File: config.mk
export PLATFORM = ihp-sg13g2
export DESIGN_NAME = uart_rx_fifo
export DESIGN_NICKNAME = d
export VERILOG_FILES = /design/src/rtl/uart_rx_pkg.sv /design/src/rtl/uart_rx_fifo_mem.sv /design/src/rtl/uart_rx_fifo.sv
export SDC_FILE = /design/constraint.sdc
export NUM_CORES = 1
export LEC_CHECK = 0
export BUFFER_PORTS_ARGS = -buffer_cell sg13g2_buf_4
export CAP_MARGIN = 30
export CELL_PAD_IN_SITES_DETAIL_PLACEMENT = 1
export CELL_PAD_IN_SITES_GLOBAL_PLACEMENT = 1
export CORE_MARGIN = 24
export CORE_UTILIZATION = 40
export CTS_BUF_LIST = sg13g2_buf_4 sg13g2_buf_8
export DETAILED_ROUTE_END_ITERATION = 10
export PLACE_DENSITY = 0.73
export SYNTH_ARGS = -nofsm -noshare
export SYNTH_HDL_FRONTEND = slang
export SYNTH_SLANG_ARGS = --single-unit
File: constraint.sdc
create_clock -name clk -period 1.5 [get_ports clk]
set_input_delay 0.225 -clock clk [delete_from_list [all_inputs] [get_ports clk]]
set_output_delay 0.225 -clock clk [all_outputs]
set_load 0.05 [all_outputs]
File: src/rtl/uart_rx_pkg.sv
// Shared UART receive-path definitions: default widths/depths, the FIFO
// occupancy state classification used for debug and coverage, and a small
// helper used by the FIFO's depth check at elaboration.
package uart_rx_pkg;

  localparam int UART_DATA_WIDTH       = 8;
  localparam int RX_FIFO_DEPTH_DEFAULT = 16;

  // Occupancy class of the receive FIFO; derived purely from its level.
  typedef enum logic [1:0] {
    FIFO_EMPTY   = 2'd0,
    FIFO_PARTIAL = 2'd1,
    FIFO_FULL    = 2'd2
  } rx_fifo_state_e;

  function automatic bit is_pow2(input int n);
    return (n > 0) && ((n & (n - 1)) == 0);
  endfunction

endpackage

File: src/rtl/uart_rx_fifo_mem.sv
// Register-array storage for the receive FIFO: one synchronous write port,
// one asynchronous read port. Contents are deliberately left unreset.
module uart_rx_fifo_mem #(
  parameter int DATA_WIDTH = 8,
  parameter int DEPTH      = 16
) (
  input  logic                     clk,
  input  logic                     wr_en_i,
  input  logic [$clog2(DEPTH)-1:0] wr_addr_i,
  input  logic [DATA_WIDTH-1:0]    wr_data_i,
  input  logic [$clog2(DEPTH)-1:0] rd_addr_i,
  output logic [DATA_WIDTH-1:0]    rd_data_o
);

  logic [DATA_WIDTH-1:0] mem_q [DEPTH];

  // Store the incoming byte at the write address.
  always_ff @(posedge clk) begin
    if (wr_en_i) begin
      mem_q[wr_addr_i] <= wr_data_i;
    end
  end

  assign rd_data_o = mem_q[rd_addr_i];

endmodule

File: src/rtl/uart_rx_fifo.sv
// UART receive FIFO: captures strobed bytes into a power-of-two circular
// buffer and presents them first-word-fall-through over valid/ready.
// Pointers carry an extra wrap bit so full and empty are distinguishable
// without a separate counter. Overruns are sticky until cleared.
// Optional: define UART_RX_FIFO_OVERRUN_CNT_EN to add overrun_cnt_o, a
// saturating count of dropped bytes.
module uart_rx_fifo
  import uart_rx_pkg::*;
#(
  parameter int DATA_WIDTH = UART_DATA_WIDTH,
  parameter int DEPTH      = RX_FIFO_DEPTH_DEFAULT
) (
  input  logic                       clk,
  input  logic                       rst_n,
  input  logic [DATA_WIDTH-1:0]      wr_data_i,
  input  logic                       wr_valid_i,
  input  logic                       flush_i,
  input  logic                       clr_overrun_i,
  output logic [DATA_WIDTH-1:0]      rd_data_o,
  output logic                       rd_valid_o,
  input  logic                       rd_ready_i,
  output logic [$clog2(DEPTH):0]     level_o,
  output logic                       full_o,
`ifdef UART_RX_FIFO_OVERRUN_CNT_EN
  output logic [7:0]                 overrun_cnt_o,
`endif
  output logic                       overrun_o
);

  localparam int ADDR_W = $clog2(DEPTH);

  if (!is_pow2(DEPTH) || (DEPTH < 2)) begin : g_bad_depth
    $error("uart_rx_fifo: DEPTH must be a power of two and at least 2");
  end

  logic [ADDR_W:0]       wr_ptr_q, wr_ptr_d;
  logic [ADDR_W:0]       rd_ptr_q, rd_ptr_d;
  logic                  overrun_q, overrun_d;
  logic [DATA_WIDTH-1:0] hold_q;
  logic [DATA_WIDTH-1:0] mem_rd_data;
  logic                  empty, full;
  logic                  rd_fire, wr_fire, drop;

  assign empty = (wr_ptr_q == rd_ptr_q);
  assign full  = (wr_ptr_q[ADDR_W-1:0] == rd_ptr_q[ADDR_W-1:0]) &&
                 (wr_ptr_q[ADDR_W] != rd_ptr_q[ADDR_W]);

  // A flush swallows any same-cycle write, so it can neither store nor drop.
  assign rd_fire = !empty && rd_ready_i;
  assign wr_fire = wr_valid_i && (!full || rd_fire) && !flush_i;
  assign drop    = wr_valid_i && full && !rd_fire && !flush_i;

  uart_rx_fifo_mem #(
    .DATA_WIDTH (DATA_WIDTH),
    .DEPTH      (DEPTH)
  ) u_mem (
    .clk       (clk),
    .wr_en_i   (wr_fire),
    .wr_addr_i (wr_ptr_q[ADDR_W-1:0]),
    .wr_data_i (wr_data_i),
    .rd_addr_i (rd_ptr_q[ADDR_W-1:0]),
    .rd_data_o (mem_rd_data)
  );

  // Next pointer and sticky-flag values.
  always_comb begin
    wr_ptr_d  = wr_ptr_q;
    rd_ptr_d  = rd_ptr_q;
    overrun_d = overrun_q;
    if (flush_i) begin
      rd_ptr_d = wr_ptr_q;
    end else begin
      if (wr_fire) wr_ptr_d = wr_ptr_q + 1'b1;
      if (rd_fire) rd_ptr_d = rd_ptr_q + 1'b1;
    end
    if (clr_overrun_i) overrun_d = 1'b0;
    if (drop)          overrun_d = 1'b1;
  end

  // Pointer/flag registers; hold_q remembers the last presented byte so the
  // output never shows unwritten storage while the FIFO is empty.
  always_ff @(posedge clk or negedge rst_n) begin
    if (!rst_n) begin
      wr_ptr_q  <= '0;
      rd_ptr_q  <= '0;
      overrun_q <= 1'b0;
      hold_q    <= '0;
    end else begin
      wr_ptr_q  <= wr_ptr_d;
      rd_ptr_q  <= rd_ptr_d;
      overrun_q <= overrun_d;
      hold_q    <= rd_data_o;
    end
  end

`ifdef UART_RX_FIFO_OVERRUN_CNT_EN
  logic [7:0] ocnt_q, ocnt_d;

  // Saturating drop counter; a drop coinciding with a clear restarts at 1.
  always_comb begin
    ocnt_d = ocnt_q;
    if (clr_overrun_i) ocnt_d = 8'd0;
    if (drop) begin
      if (clr_overrun_i)        ocnt_d = 8'd1;
      else if (ocnt_q != 8'hFF) ocnt_d = ocnt_q + 8'd1;
    end
  end

  // Drop counter register.
  always_ff @(posedge clk or negedge rst_n) begin
    if (!rst_n) ocnt_q <= 8'd0;
    else        ocnt_q <= ocnt_d;
  end

  assign overrun_cnt_o = ocnt_q;
`endif

  assign rd_data_o  = empty ? hold_q : mem_rd_data;
  assign rd_valid_o = !empty;
  assign level_o    = wr_ptr_q - rd_ptr_q;
  assign full_o     = full;
  assign overrun_o  = overrun_q;

endmodule

Word-level counts from Yosys, hierarchy flattened
Memories as Yosys holds them, arrays and structs flattened.
Index checks and enable logic that the tools add are counted.
- bitwise operators: 1
- add/sub/neg operators: 3
- muxes and demuxes: 7
- equal/unequal tests: 3
- reduce and logical (&&, ||, !) cells: 15
- operators with widths (operator ; number):
    $add 5x1->5 const B ; 2
    $mux 5 ; 2
    $mux 8 ; 1
    $logic_and 1x1->1 ; 7
    $eq 5x5->1 ; 1
    $sub 5x5->5 ; 1
    $eq 4x4->1 ; 1
    $logic_not 1->1 ; 4
    $mux 1 ; 4
    $reduce_bool 2->1 ; 2
    $reduce_and 2->1 ; 1
    $logic_or 1x1->1 ; 1
    $ne 1x1->1 ; 1
    $not 1->1 ; 1
- logic and storage cells: 34
- bits in registers: 19
- bits of input ports: 14
- output and inout bits: 16
- memories kept: 1
- memory bits (writable): 128
- memories (name ; words ; width ; rd ports ; clocked after Yosys merged registers in ; wr ports ; line ; source):
    u_mem.mem_q ; 16 ; 8 ; 1 ; 0 ; 1 ; uart_rx_fifo_mem.sv:15 ; logic [DATA_WIDTH-1:0] mem_q [DEPTH];

Depth between registers and ports, before layout
Gate-level depths: netlist of the first run.
- depth in word-level cells: 8
- gate-level depth with buffers: 10
- mapped depth without buffers: 5

By module
From an unflattened synthesis of the first run, not the netlist that was laid out.
- cells, all modules: 490
- area, all modules: 12917.8 µm²
- by module, submodules not included (module ; sequential area each (µm²) ; area each (µm²) ; cells an instance ; instances):
    uart_rx_fifo_mem ; 6270.6 ; 10922.1 ; 386 ; 1
    uart_rx_fifo ; 930.8 ; 1995.8 ; 104 ; 1

Worst setup path before layout of the first run
Ideal clock, no wire load.
- kind: reg-to-output
- start point: reg rd_ptr_q[0]
- end point: out rd_data_o[0]
- required time: 1275 ps
- arrival time: 1357 ps
- stages on the path, launching flop included: 7
- buffers on the path: 3
- path slack: -82 ps
- cell sequence: dfrbpq_1 -> buf_2 -> buf_2 -> buf_2 -> mux4_1 -> mux4_1 -> mux2_1
- longest elaborated chain between the ends: 2
- elaborated cells between the ends (all ways): 3
- those cells by class: eq/ne (1); mux (1); memory (1)
- ends and longest elaborated chain (what ; line ; source):
    start: declaration ; uart_rx_fifo.sv:37 ; logic [ADDR_W:0] rd_ptr_q, rd_ptr_d;
    start signal: assignment ; uart_rx_fifo.sv:90 ; rd_ptr_q <= rd_ptr_d;
    $mem_v2 16x8 or $eq 5x5->1 (tied branches) ; -- ;
    $mux 8 * ; uart_rx_fifo.sv:118 ; assign rd_data_o = empty ? hold_q : mem_rd_data;
    end: declaration ; uart_rx_fifo.sv:19 ; output logic [DATA_WIDTH-1:0] rd_data_o,
Every way passes the cells marked *; elsewhere a longest branch is shown, timed or not.

Worst setup path after layout of the first run
- start point: reg rd_ptr_q[0]
- end point: out rd_data_o[2]
The elaborated chain is that of the path after synthesis.

==> impl_summary.md, run 1 <==
Outcome
The flow ran to the end, but the final reports show violations. The checks that failed: max-fanout violations, negative setup slack.

Worst setup path
The slowest stage cell on the critical path is sg13g2_mux4_1. The worst setup path is of the reg -> out kind. Together, buffers and inverters on the worst path number 4. Broken down by cell family, the worst path's largest delay share belongs to multiplexers. Walking the worst path, the cells encountered are buf_16 -> buf_1 -> buf_8 -> mux4_1 -> mux4_1 -> mux2_2 -> buf_8. The largest fanout of any net on the critical path is 8.

The critical path capture point type is a primary output. The largest incremental delay on the critical path is between 0.2 and 0.25 ns. STA classifies the critical path startpoint as a flop.

The arrival time of data at the critical path endpoint is 1.46 ns. At the worst endpoint, the required time is 1.27 ns.

Synthesis
Among all flip-flop cells after synthesis, the most frequent one is sg13g2_dfrbpq_1. Of the post-synthesis cell area, the dominant cell type holds 0.5608. In the post-synthesis netlist, the biggest area contributors are sg13g2_dfrbpq_1, sg13g2_mux2_1, sg13g2_mux4_1. The average footprint of a synthesized cell is roughly 27 um^2. The biggest area consumer among synthesized cells is sg13g2_dfrbpq_1.

The cell area after synthesis is 12,840 um^2. The number of different library cells in the post-synthesis netlist is 28. For this run, the register share of the synthesized area comes to 0.5608. After synthesis the netlist holds a flip-flop and latch count of about 150. Synthesis handed over a netlist of 478 instances.

The count of synthesis-stage warnings from yosys is 1.

STA
The post-layout worst setup margin is -0.1885 ns. The clock tree skew after final layout is between 0.007 and 0.008 ns. The max-fanout violation count is 1. After routing, the total negative slack on setup checks comes to -1.440 ns. Headroom to the max-slew limit came out at 0.8993. The hold slack is 0.08224 ns. The number of endpoints with negative hold slack in the final report was 0. Setup violations remaining at the end of the flow were counted as 11.

The max-slew violation count was 0. Derived from the worst setup path, the maximum achievable clock frequency is 0.5923 GHz. The clock period minus worst slack is 1.688 ns.

The ratio of final minimum period to clock period is 1.126. The worst-margin pin slew is 0.2526 ns. Setup repair after global routing could not meet its margin everywhere.

Global routing
The first global-routing pass estimated 37,740 um of wire. The initial antenna violation count is 0. The pin count of the biggest net entering global routing is 17. For this run, the total global-route usage over all layers was measured as 0.06610. Summed over all layers, the global routing overflow is 0. The via count of the first global-routing pass came to a little under 5,000.

Floorplanning
The row count is 46. During tapcell insertion the tool placed 0 well taps. In this run the vertical extent of the chip is around 230 um. The die is 227.2 um wide. For this configuration, the core starts out at a cell density of 0.4125. The total area inside the core boundary comes to 31,130 um^2. In this run the count of I/O pins placed on the die edge is 30. The die covers 51,610 um^2.

Cells and area
The number of fill cells in the layout is 1,826. The library cell used most frequently in the layout, excluding fill and tap cells, is sg13g2_dfrbpq_1. The fraction of final layout cells with drive strength greater than 1 is 0.1876. The finished layout holds 741 standard cells, fillers aside.

For this run, the share of the core covered by cells in the final layout is 0.5182. The antenna diode count is 0. The number of nets at the end of the flow is 744. The top cell types in the final layout, fill and taps aside, are sg13g2_dfrbpq_1, sg13g2_mux2_1, sg13g2_tiehi.

The post-route standard cell area excluding fillers is 16,130 um^2. The relative area change from synthesis to final layout is 25.63%.

CTS
The CTS root buffer is sg13g2_buf_8. The maximum level of the CTS H-tree is 5. TritonCTS built the clock tree. After clock tree synthesis, the clock-pin slew on the worst setup and hold paths is 0.03 ns.

The number of buffers created by CTS is 49. The number of sinks handled by clock tree synthesis is 147. The insertion delay of the later-clocked pin in the worst-skew pair is 0.31 ns. The clock passes through at most 3 buffers.

Route
The initial detailed-routing violation count is roughly 230. The remaining design rule violation count is 0. The final route contains 4,409 vias. After detailed routing, the Metal4 layer carries 504 um of wire. The pre-antenna-repair detailed-routing pass consisted of 4 iterations. The uppermost layer routed is Metal5.

The via density per instance is 5.950. The final routed wirelength across all metal layers is ~25,000 um. The detailed router put a total of roughly 14,000 um of wire on Metal2.

The count of nets left with antenna violations once routing finished came out at 0. After detailed routing, the average wire length per cell comes to 33.80 um. In the detailed route, the total length drawn on Metal3 is 10,630 um.

Pwr
The total chip power is about 19 mW. Across the VDD grid, the largest voltage drop is roughly 21,000 uV. The power per unit of standard cell area is 1162 nW/um^2. The leakage power total is about 1000 nW.

Min path
The class of the worst hold path is in -> reg.

Place
The congestion estimate from routability-driven global placement came to 0.4610. The worst setup slack before clock tree synthesis is 0.01817 ns. Once detailed placement completed, the half-perimeter wirelength came to 17,680 um.

The number of buffers inserted by port buffering is 29. After detailed placement, the total cell area comes to ~14,000 um^2. Once placement completed, the tool counted placed cells totaling about 660.

Run
The number of max-capacitance violations reported is 0.
==> what timing repair did <==
item                                    4_1_cts  5_1_grt
hold buffers                                  0        0
endpoints found under the setup margin       13      125
setup buffers                                11       11
resized for setup                            37       27
pin swaps                                     8        7
hold endpoints to repair                      0        0
==> worst paths after layout <==
check | start | endpoint | slack [ns] | cells past startpoint
max | rd_ptr_q[0] | rd_data_o[2] | -0.19 | 7
min | flush_i | rd_ptr_q[2] | 0.08 | 2
max reg2reg | rd_ptr_q[0] | u_mem.mem_q[2][3] | 0 | 10
min reg2reg | overrun_o | overrun_o | 0.30 | 2
max in group asynchronous | rst_n | hold_q[1] | 1.09 | 2
min in group asynchronous | rst_n | hold_q[3] | 0.13 | 1
==> cell usage after synthesis (all sizes together) (2+ instances only) <==
library cell and number:
dfrbpq 147, mux2 136, buf 55, mux4 40, xnor2 16, nand2 10
o21ai 10, inv 7, nand2b 7, nand4 7, nor2 7, and3 6
a21oi 5, nor2b 5, nand3 4, nor4 4, nor3 3, and4 2
xor2 2
==> sequential cells by signal, summed over array words and instances, names as in the netlist <==
name / count
overrun_o: 1
u_mem.mem_q: 128
rd_ptr_q: 5
hold_q: 8
wr_ptr_q: 5
==> per-layer routing <==
metal	up-vias	GRT usage
Metal3	56	0.1012
Metal4	3	0.001699
Metal1	2283	-
Metal2	2067	0.1688
Metal5	-	0
==> where the power goes <==
| part | internal [mW] | switching (mW) | total, mW |
|---|---|---|---|
| combinational | 3.79 | 2.90 | 6.69 |
| clock | 2.41 | 1.29 | 3.70 |
| sequential | 7.76 | 0.605 | 8.36 |
==> cells by family after synthesis <==
kind of cell	Yosys count	synth area share
AOI/OAI and AO/OA	16	0.01173
xor gates and xnor gates	18	0.02034
buffers and inverters	62	0.05213
DFF	147	0.5608
muxes	176	0.3108
other	1	0.0005651
and+or+nand+nor	58	0.04366
==> final cells by class <==
class	instances	area (um^2)	area share
repair buffers	129	1709	0.1059
flip-flops and latches	147	7205	0.4466
tie cells	128	929.0	0.05758
clock buffers	49	1156	0.07164
inverters	7	39.92	0.002474
multi-input cells	268	5024	0.3114
clock inverters	13	70.76	0.004386
No activity file was read; power rests on OpenSTA's default activity.
==> run 2: changes to the inputs <==
--- a/config.mk
+++ b/config.mk
@@ -14,6 +14,7 @@
 export CTS_BUF_LIST = sg13g2_buf_4 sg13g2_buf_8
 export DETAILED_ROUTE_END_ITERATION = 10
 export PLACE_DENSITY = 0.73
+export REMOVE_ABC_BUFFERS = 1
 export SYNTH_ARGS = -nofsm -noshare
 export SYNTH_HDL_FRONTEND = slang
 export SYNTH_SLANG_ARGS = --single-unit
==> run 2 against run 1 <==
Net effect:
- core utilization increased by 0.74 points
- critical path type unchanged
- final cell count is 2.2% higher
- largest power group unchanged
- combinational power up 2%
- count of clock-buffer cells in the layout did not move
- via count is 1.4% higher
- first-iteration DRC count is 17% lower
- wire length increased by 3.1%
- the run still ends with max-fanout violations, negative setup slack unresolved
==> impl_summary.md, run 2 (synthesized netlist as in run 1, its figures left out) <==
Cells and area
Of the cells placed in the final design, the portion with a size suffix greater than 1 is 0.1982. The library cell used most frequently in the layout, excluding fill and tap cells, is sg13g2_dfrbpq_1. The largest registers in the layout are u_mem.mem_q (128), hold_q (8). The non-filler instance count after layout is about 760.

The register with the most flip-flops in the layout has 128 of them. The post-route core utilization is 0.5256. The number of nets at the end of the flow is 760. The library cells used most frequently in the layout, excluding fill and tap cells, are sg13g2_dfrbpq_1, sg13g2_mux2_1, sg13g2_tiehi. After filler insertion, the fill cell instance count of the layout stands at 1,821.

The register containing the most flip-flops in the final layout is u_mem.mem_q. The number of antenna diodes in the final layout is 0. The relative area change from synthesis to final layout is 27.42%.

STA
The max-slew violation count is 0. The hold slack is 0.09883 ns. The post-layout worst setup margin is -0.1745 ns.

In this run the tightest slew margin relative to its limit is 0.9031. Between clock sinks in the finished design, the worst skew comes to between 0.005 and 0.006 ns. Setup violations remaining at the end of the flow were counted as 15.

The number of endpoints with negative hold slack in the final report came to 0. The highest clock rate is 0.5972 GHz. Setup repair after global routing could not meet its margin everywhere. The max-fanout violation count is 1. Dividing the final minimum period by the clock period gives 1.116. The clock period minus worst slack is 1.675 ns. The worst-margin pin slew is around 0.24 ns.

Global routing
The wire length of the first global-routing pass is 38,800 um. The via count of the first global-routing pass was 5,087. For this run the aggregate overflow at the end of global routing stands at 0. The initial antenna violation count is 0.

Entering global routing, the biggest net connects 17 pins. The overall global routing resource usage is 0.06773.

Outcome
The flow ran to the end, but the final reports show violations. The final reports fail on max-fanout violations, negative setup slack.

Floorplanning
The starting utilization of the core area is 0.4125. The core outline area is 31,130 um^2. The row count is 46. The width of the chip is 227.2 um. The area of the die is 51,610 um^2.

The design received a total of 0 well taps at floorplan. The top-level I/O count is 30. In this run the vertical extent of the chip is around 230 um.

Place
Routability-driven placement finished with a final weighted congestion of 0.4816. The number of buffers inserted by port buffering is 29. The HPWL after detailed placement is approximately 18,000 um.

Including well taps, the total number of placed cells is 669. Before CTS, the worst setup slack after placement is -0.06726 ns.

CTS
The clock tree synthesis step divided the H-tree into 5 levels. The number of buffers on the longest clock path is 3. The clock slew seen by the registers of the worst setup and hold paths is approximately 0.03 ns. The CTS root buffer is sg13g2_buf_8. The number of clock buffers added by TritonCTS is between 40 and 50. The number of sinks handled by clock tree synthesis is 147. The later pin in the worst-skew pair is clocked with a latency of 0.30 ns. Buffers inserted to repair hold after CTS numbered 0. TritonCTS built the clock tree.

Pwr
For this design the static power due to leakage is just under 1000 nW. Power spread over the standard cell area amounts to ~1200 nW/um^2. The peak ir drop on the vdd network is around 18,000 uV. The completed layout was analyzed and its total power is 18.92 mW.

Worst setup path
Tracing the worst setup path back leads to its startpoint at rd_ptr_q[0]. The critical path capture point type is a primary output. The cell that appears most often on the critical path is sg13g2_mux4_1.

The signal on the critical path passes through buf_8 -> buf_16 -> mux4_1 -> mux4_1 -> mux2_1 -> buf_4. In this run the critical register-to-register path is launched from rd_ptr_q[1]. The critical path is of the reg -> out type. STA puts the critical path data arrival time at 1.45 ns. Along the worst path, the maximum fanout reaches 8. The endpoint required time on the critical path is 1.27 ns. The buffers plus inverters on the worst setup path is 3. STA classifies the critical path startpoint as a flop. The largest incremental delay on the critical path is 0.24 ns. The kind of cell with the highest combined delay on the critical path is multiplexers.

The slowest stage cell on the critical path is sg13g2_mux4_1.

Route
The remaining design rule violation count is 0. The final routed wirelength across all metal layers is 25,810 um. The count of nets left with antenna violations once routing finished came out at 0.

For this block, the initial DRC count from the detailed router was about 190. The via density per instance is 5.904. The routed length on Metal3 is 11,220 um. The total vias in the final route is 4,469.

The pre-antenna-repair detailed-routing pass consisted of 4 iterations. The length of routed Metal4 wiring is 149 um. The average wire per standard cell is around 34 um. The length of routed wiring on Metal2 is 14,440 um.

Run
The number of max-capacitance violations reported is 0.

Min path
The class of the worst hold path is in -> async.
[run 2: cell count changes in the layout (fill, tap and decap cells not counted), sizes merged]
| cell | change |
|---|---|
| buf | +16 |
[run 2: power by group]
| group | internal (mW) | switching, mW |
|---|---|---|
| Clock | 2.41 | 1.28 |
| Combinational | 3.87 | 2.96 |
| Sequential | 7.76 | 0.624 |
| Total | 14.0 | 4.87 |
[run 2: area by class of cell]
type,instances,area [um^2],area share
repair buffers,145,1936,0.1183
clock inverters,13,70.76,0.004324
tie cells,128,929.0,0.05677
inverters,7,50.80,0.003105
flip-flops and latches,147,7207,0.4404
multi-input cells,268,5015,0.3065
clock buffers,49,1156,0.07063
[run 2: what timing repair did]
| action | in CTS | in global routing |
|---|---|---|
| setup endpoints to repair | 26 | 126 |
| setup buffers | 16 | 13 |
| gates resized for setup | 46 | 38 |
| pin swaps | 13 | 6 |
[run 2: through the flow]
step,TNS [ns],area (um^2)
floorplan,-167.72,13130
CTS,-1.857,16070
finish,-1.618,16360
detailed placement,-0.4372,14390
global placement,0,14390
global route,-4.480,16360
[run 2: path summary, 6_finish.rpt]
| kind | slack (ns) | endpoint | depth (start not counted) |
|---|---|---|---|
| max | -0.17 | rd_data_o[2] | 6 |
| min | 0.1 | rd_ptr_q[2] | 1 |
| max reg2reg | -0.01 | u_mem.mem_q[10][1] | 9 |
| min reg2reg | 0.31 | overrun_o | 2 |
| max in group asynchronous | 0.98 | wr_ptr_q[0] | 3 |
| min in group clk | 0.10 | rd_ptr_q[2] | 2 |
[run 2: layer usage]
layer,up-vias,global-route usage,part of all wire
Metal3,27,0.1078,0.43
Metal2,2125,0.1696,0.56
Metal5,-,0,0.00027
Metal4,2,0,0.0058
Metal1,2315,-,-
[run 2: worst register-to-register path: stages (launching register included)]
cell and delay (ns):
sg13g2_dfrbpq_2 0.20, sg13g2_xnor2_1 0.14, sg13g2_nand4_1 0.22, sg13g2_buf_1 0.11, sg13g2_buf_2 0.08, sg13g2_nor3_2 0.18, sg13g2_buf_1 0.13, sg13g2_nor4_2 0.06
sg13g2_buf_2 0.12, sg13g2_mux2_1 0.15
==> run 3: changes to the inputs <==
--- a/config.mk
+++ b/config.mk
@@ -10,11 +10,12 @@
 export CELL_PAD_IN_SITES_DETAIL_PLACEMENT = 1
 export CELL_PAD_IN_SITES_GLOBAL_PLACEMENT = 1
 export CORE_MARGIN = 24
-export CORE_UTILIZATION = 40
+export CORE_UTILIZATION = 49
 export CTS_BUF_LIST = sg13g2_buf_4 sg13g2_buf_8
 export DETAILED_ROUTE_END_ITERATION = 10
-export PLACE_DENSITY = 0.73
+export PLACE_DENSITY_LB_ADDON = 0.1
 export REMOVE_ABC_BUFFERS = 1
 export SYNTH_ARGS = -nofsm -noshare
 export SYNTH_HDL_FRONTEND = slang
+export SYNTH_HIERARCHICAL = 1
 export SYNTH_SLANG_ARGS = --single-unit
==> run 3 against run 2 <==
Net effect:
- the flow still finishes with violations (max-fanout violations, negative setup slack)
- count of clock-buffer cells in the layout stayed put
- maximum frequency decreased by 1.8%
- total power is 0.13% lower
- area after synthesis up 0.59%
- combinational power increased by 1%
- worst setup slack got worse by 0.030 ns
- final cell count up 1.1%
- critical path type unchanged
- highest routed layer is now Metal4
==> impl_summary.md, run 3 <==
Cells and area
The largest registers in the layout are u_mem/mem_q (128), hold_q (8). From synthesis to final layout, the design area changed by 27.60%. The number of nets at the end of the flow is 768. The post-route standard cell area excluding fillers is 16,480 um^2. The number of fill cells in the layout is 1,402. The register with the most flip-flops in the layout has around 130 of them. The register with the most flip-flops in the final layout is u_mem/mem_q. In the layout the commonest cells are sg13g2_dfrbpq_1, sg13g2_tiehi, sg13g2_mux2_1. The count of cells in the finished layout, fillers not included, comes to approximately 770. In the final layout, the share of cells above drive strength 1 is 0.2379. 0 antenna diodes ended up in the layout. The most common cell after layout, fill and taps aside is sg13g2_dfrbpq_1.

Route
The final routed wirelength across all metal layers is 24,880 um. The total vias in the final route is around 4,600. After detailed routing, the average wire length per cell comes to 32.52 um.

The initial detailed-routing violation count is around 200. After detailed routing, the number of remaining DRC violations is 0. For this run, the detailed router's first-pass iteration total came to 4. The remaining antenna violation count after routing is 0. Dividing the detail-routed via count by the number of cells gives roughly 6.

Global routing
The wire length of the first global-routing pass is 37,790 um. The initial antenna violation count was 0. Across every metal layer, demand over resource in global routing totals 0.07547. The global route total overflow is 0. The via count of the first global-routing pass was about 5,000. Entering global routing, the biggest net connects 17 pins.

Floorplanning
The initial utilization of the core area, before any placement, comes to 0.5015. The core outline area is 25,760 um^2. The width of the chip is 210.4 um.

The row count is between 40 and 50. The area of the die is 44,260 um^2. The top-level I/O count is 30. From bottom edge to top edge, the die measures approximately 210 um. The flow inserted 0 tap cells.

Synthesis
By count the netlist is led by sg13g2_dfrbpq_1, sg13g2_mux2_1, sg13g2_mux4_1, sg13g2_buf_1, sg13g2_nand2_1. After synthesis the cells add up to 12,920 um^2. Of the post-synthesis cell area, the dominant cell type holds 0.5575. Counting distinct cell types in the post-synthesis netlist gives 31. The average footprint of a synthesized cell is 26.36 um^2. In the post-synthesis netlist, the biggest area contributors are sg13g2_dfrbpq_1, sg13g2_mux2_1, sg13g2_mux4_1. The most common cell in the synthesized netlist is sg13g2_dfrbpq_1. The post-synthesis instance total is 490.

Yosys printed 4 warnings. The flop and latch count out of synthesis is approximately 150. Among all flip-flop cells after synthesis, the most frequent one is sg13g2_dfrbpq_1. The biggest area consumer among synthesized cells is sg13g2_dfrbpq_1. For this run, the register share of the synthesized area comes to 0.5575.

Worst setup path
The kind of launch point of the worst setup path is a flop. For the worst setup path, the data arrival time is ~1.5 ns. The largest fanout of any net on the critical path is 8.

The logic depth of the worst register-to-register path is 10. The endpoint required time on the critical path is 1.27 ns. The setup path with the least slack is of type reg -> out. The critical path capture point type is a primary output.

Place
The final estimated routing congestion in global placement is 0.5046. The number of buffers inserted by port buffering is 29. Detailed placement finished with a half-perimeter wire length of 17,420 um.

The instance area after placement is between 10,000 and 15,000 um^2. Timing analysis after detailed placement gives a worst setup slack of -0.03781 ns. Once placement completed, the tool counted placed cells totaling 679.

CTS
The number of buffers on the longest clock path is 3. The number of buffers created by CTS is 49. The clock slew seen by the registers of the worst setup and hold paths is approximately 0.03 ns. TritonCTS built the clock tree. The count of hold-fix buffers inserted at cts is 0. The cell sitting at the root of the clock tree is a sg13g2_buf_8. The clock net in this run drives a total of around 150 sinks. At the later pin of the worst-skew pair, clock insertion delay measures approximately 0.31 ns. The maximum level of the CTS H-tree is 5.

STA
Setup repair after global routing could not meet its margin everywhere. The clock tree skew after final layout is ~0.0053 ns. The number of endpoints with negative hold slack in the final report was 0. The clock period minus worst slack is 1.705 ns. The max-slew violation count came to 0. The setup TNS after final layout is -11.57 ns. In the post-route analysis, the smallest setup slack over all paths is -0.2048 ns.

Derived from the worst setup path, the maximum achievable clock frequency is 0.5866 GHz. For the pin with the worst max-slew slack, the measured transition is between 0.2 and 0.25 ns. The max-fanout violation count is 1. The number of setup violations in the final report is 140. Headroom to the max-slew limit came out at 0.9124.

Dividing the final minimum period by the clock period gives 1.137.

Outcome
The final reports fail on max-fanout violations, negative setup slack. The flow ran to the end, but the final reports show violations.

Pwr
The peak ir drop on the vdd network is 11,220 uV. The leakage power total is 649.5 nW. For this design the ratio of total power to cell area is about 1100 nW/um^2. The total chip power is around 19 mW.

Min path
The worst hold path belongs to the class in -> reg. The worst hold path depth is 2.

Run
The number of max-capacitance violations reported is 0.
run 3: cell types whose count changed in the layout (fill, tap and decap cells not counted), sizes merged, moves of 4 or more:
cell,previous run,this run
a22oi,0,18
and3,6,0
buf,194,186
mux4,40,32
nand2,10,19
nand4,7,3
nor2,7,13
run 3: what timing repair did:
item / CTS / global route
setup buffers: 16 / 10
endpoints found under the setup margin: 43 / 141
pin swaps: 18 / 19
endpoints found under the hold margin: 0 / 0
gates resized for setup: 65 / 33
run 3: cells by family (layout without fill, tap and decap cells):
logic type / after synthesis / after routing / synth area share
DFF: 147 / 147 / 0.5575
muxes: 169 / 169 / 0.2879
and+or+nand+nor: 67 / 67 / 0.04663
other: 1 / 128 / 0.0005618
xor gates and xnor gates: 19 / 19 / 0.02135
AOI/OAI and AO/OA: 32 / 32 / 0.02537
buffers and inverters: 55 / 203 / 0.06068
run 3: through the flow:
stage                 util  hold slack (ns)
finish              0.6400           0.1035
global route        0.6400          0.08495
CTS                 0.6288          0.08730
detailed placement  0.5599           0.2884
global placement    0.5599           0.2929
floorplan                -           0.2784
run 3: path summary, 6_finish.rpt:
kind | from | end | slack (ns)
worst max-delay path | rd_ptr_q[2] | rd_data_o[3] | -0.20
worst min register to register | overrun_o | overrun_o | 0.30
worst min-delay path | flush_i | rd_ptr_q[4] | 0.10
max in group asynchronous | rst_n | rd_ptr_q[2] | 1.12
min in group asynchronous | rst_n | rd_ptr_q[3] | 0.13
worst max register to register | rd_ptr_q[2] | u_mem/mem_q[2][2] | -0.15
run 3: where the power goes:
| group | switching [mW] | internal, mW | total [mW] |
|---|---|---|---|
| clock network | 1.25 | 2.41 | 3.67 |
| registers | 0.611 | 7.68 | 8.29 |
| logic | 3.05 | 3.88 | 6.93 |
run 3: layout make-up:
cell class                      instances  area (um^2)  share of cell area
Multi-Input combinational cell        287         5037              0.3056
Clock buffer                           49         1156             0.07012
Clock inverter                         13        70.76            0.004293
Timing Repair Buffer                  137         2047              0.1242
Inverter                                4        34.47            0.002091
Tie cell                              128        929.0             0.05636
Sequential cell                       147         7210              0.4374
run 3: critical path, stage by stage, from the launching register on:
cell and delay, ns:
sg13g2_dfrbpq_2 0.23, sg13g2_buf_16 0.11, sg13g2_buf_8 0.09, sg13g2_mux4_1 0.22, sg13g2_a22oi_1 0.17, sg13g2_nand2_1 0.09, sg13g2_mux2_1 0.14, sg13g2_buf_4 0.11
run 3: metal layers:
layer | up-vias | track usage | wire length (um)
Metal5 | - | 0 | 0
Metal4 | 0 | 0.001669 | 346
Metal3 | 60 | 0.1232 | 11160
Metal2 | 2152 | 0.1834 | 13370
Metal1 | 2339 | - | -
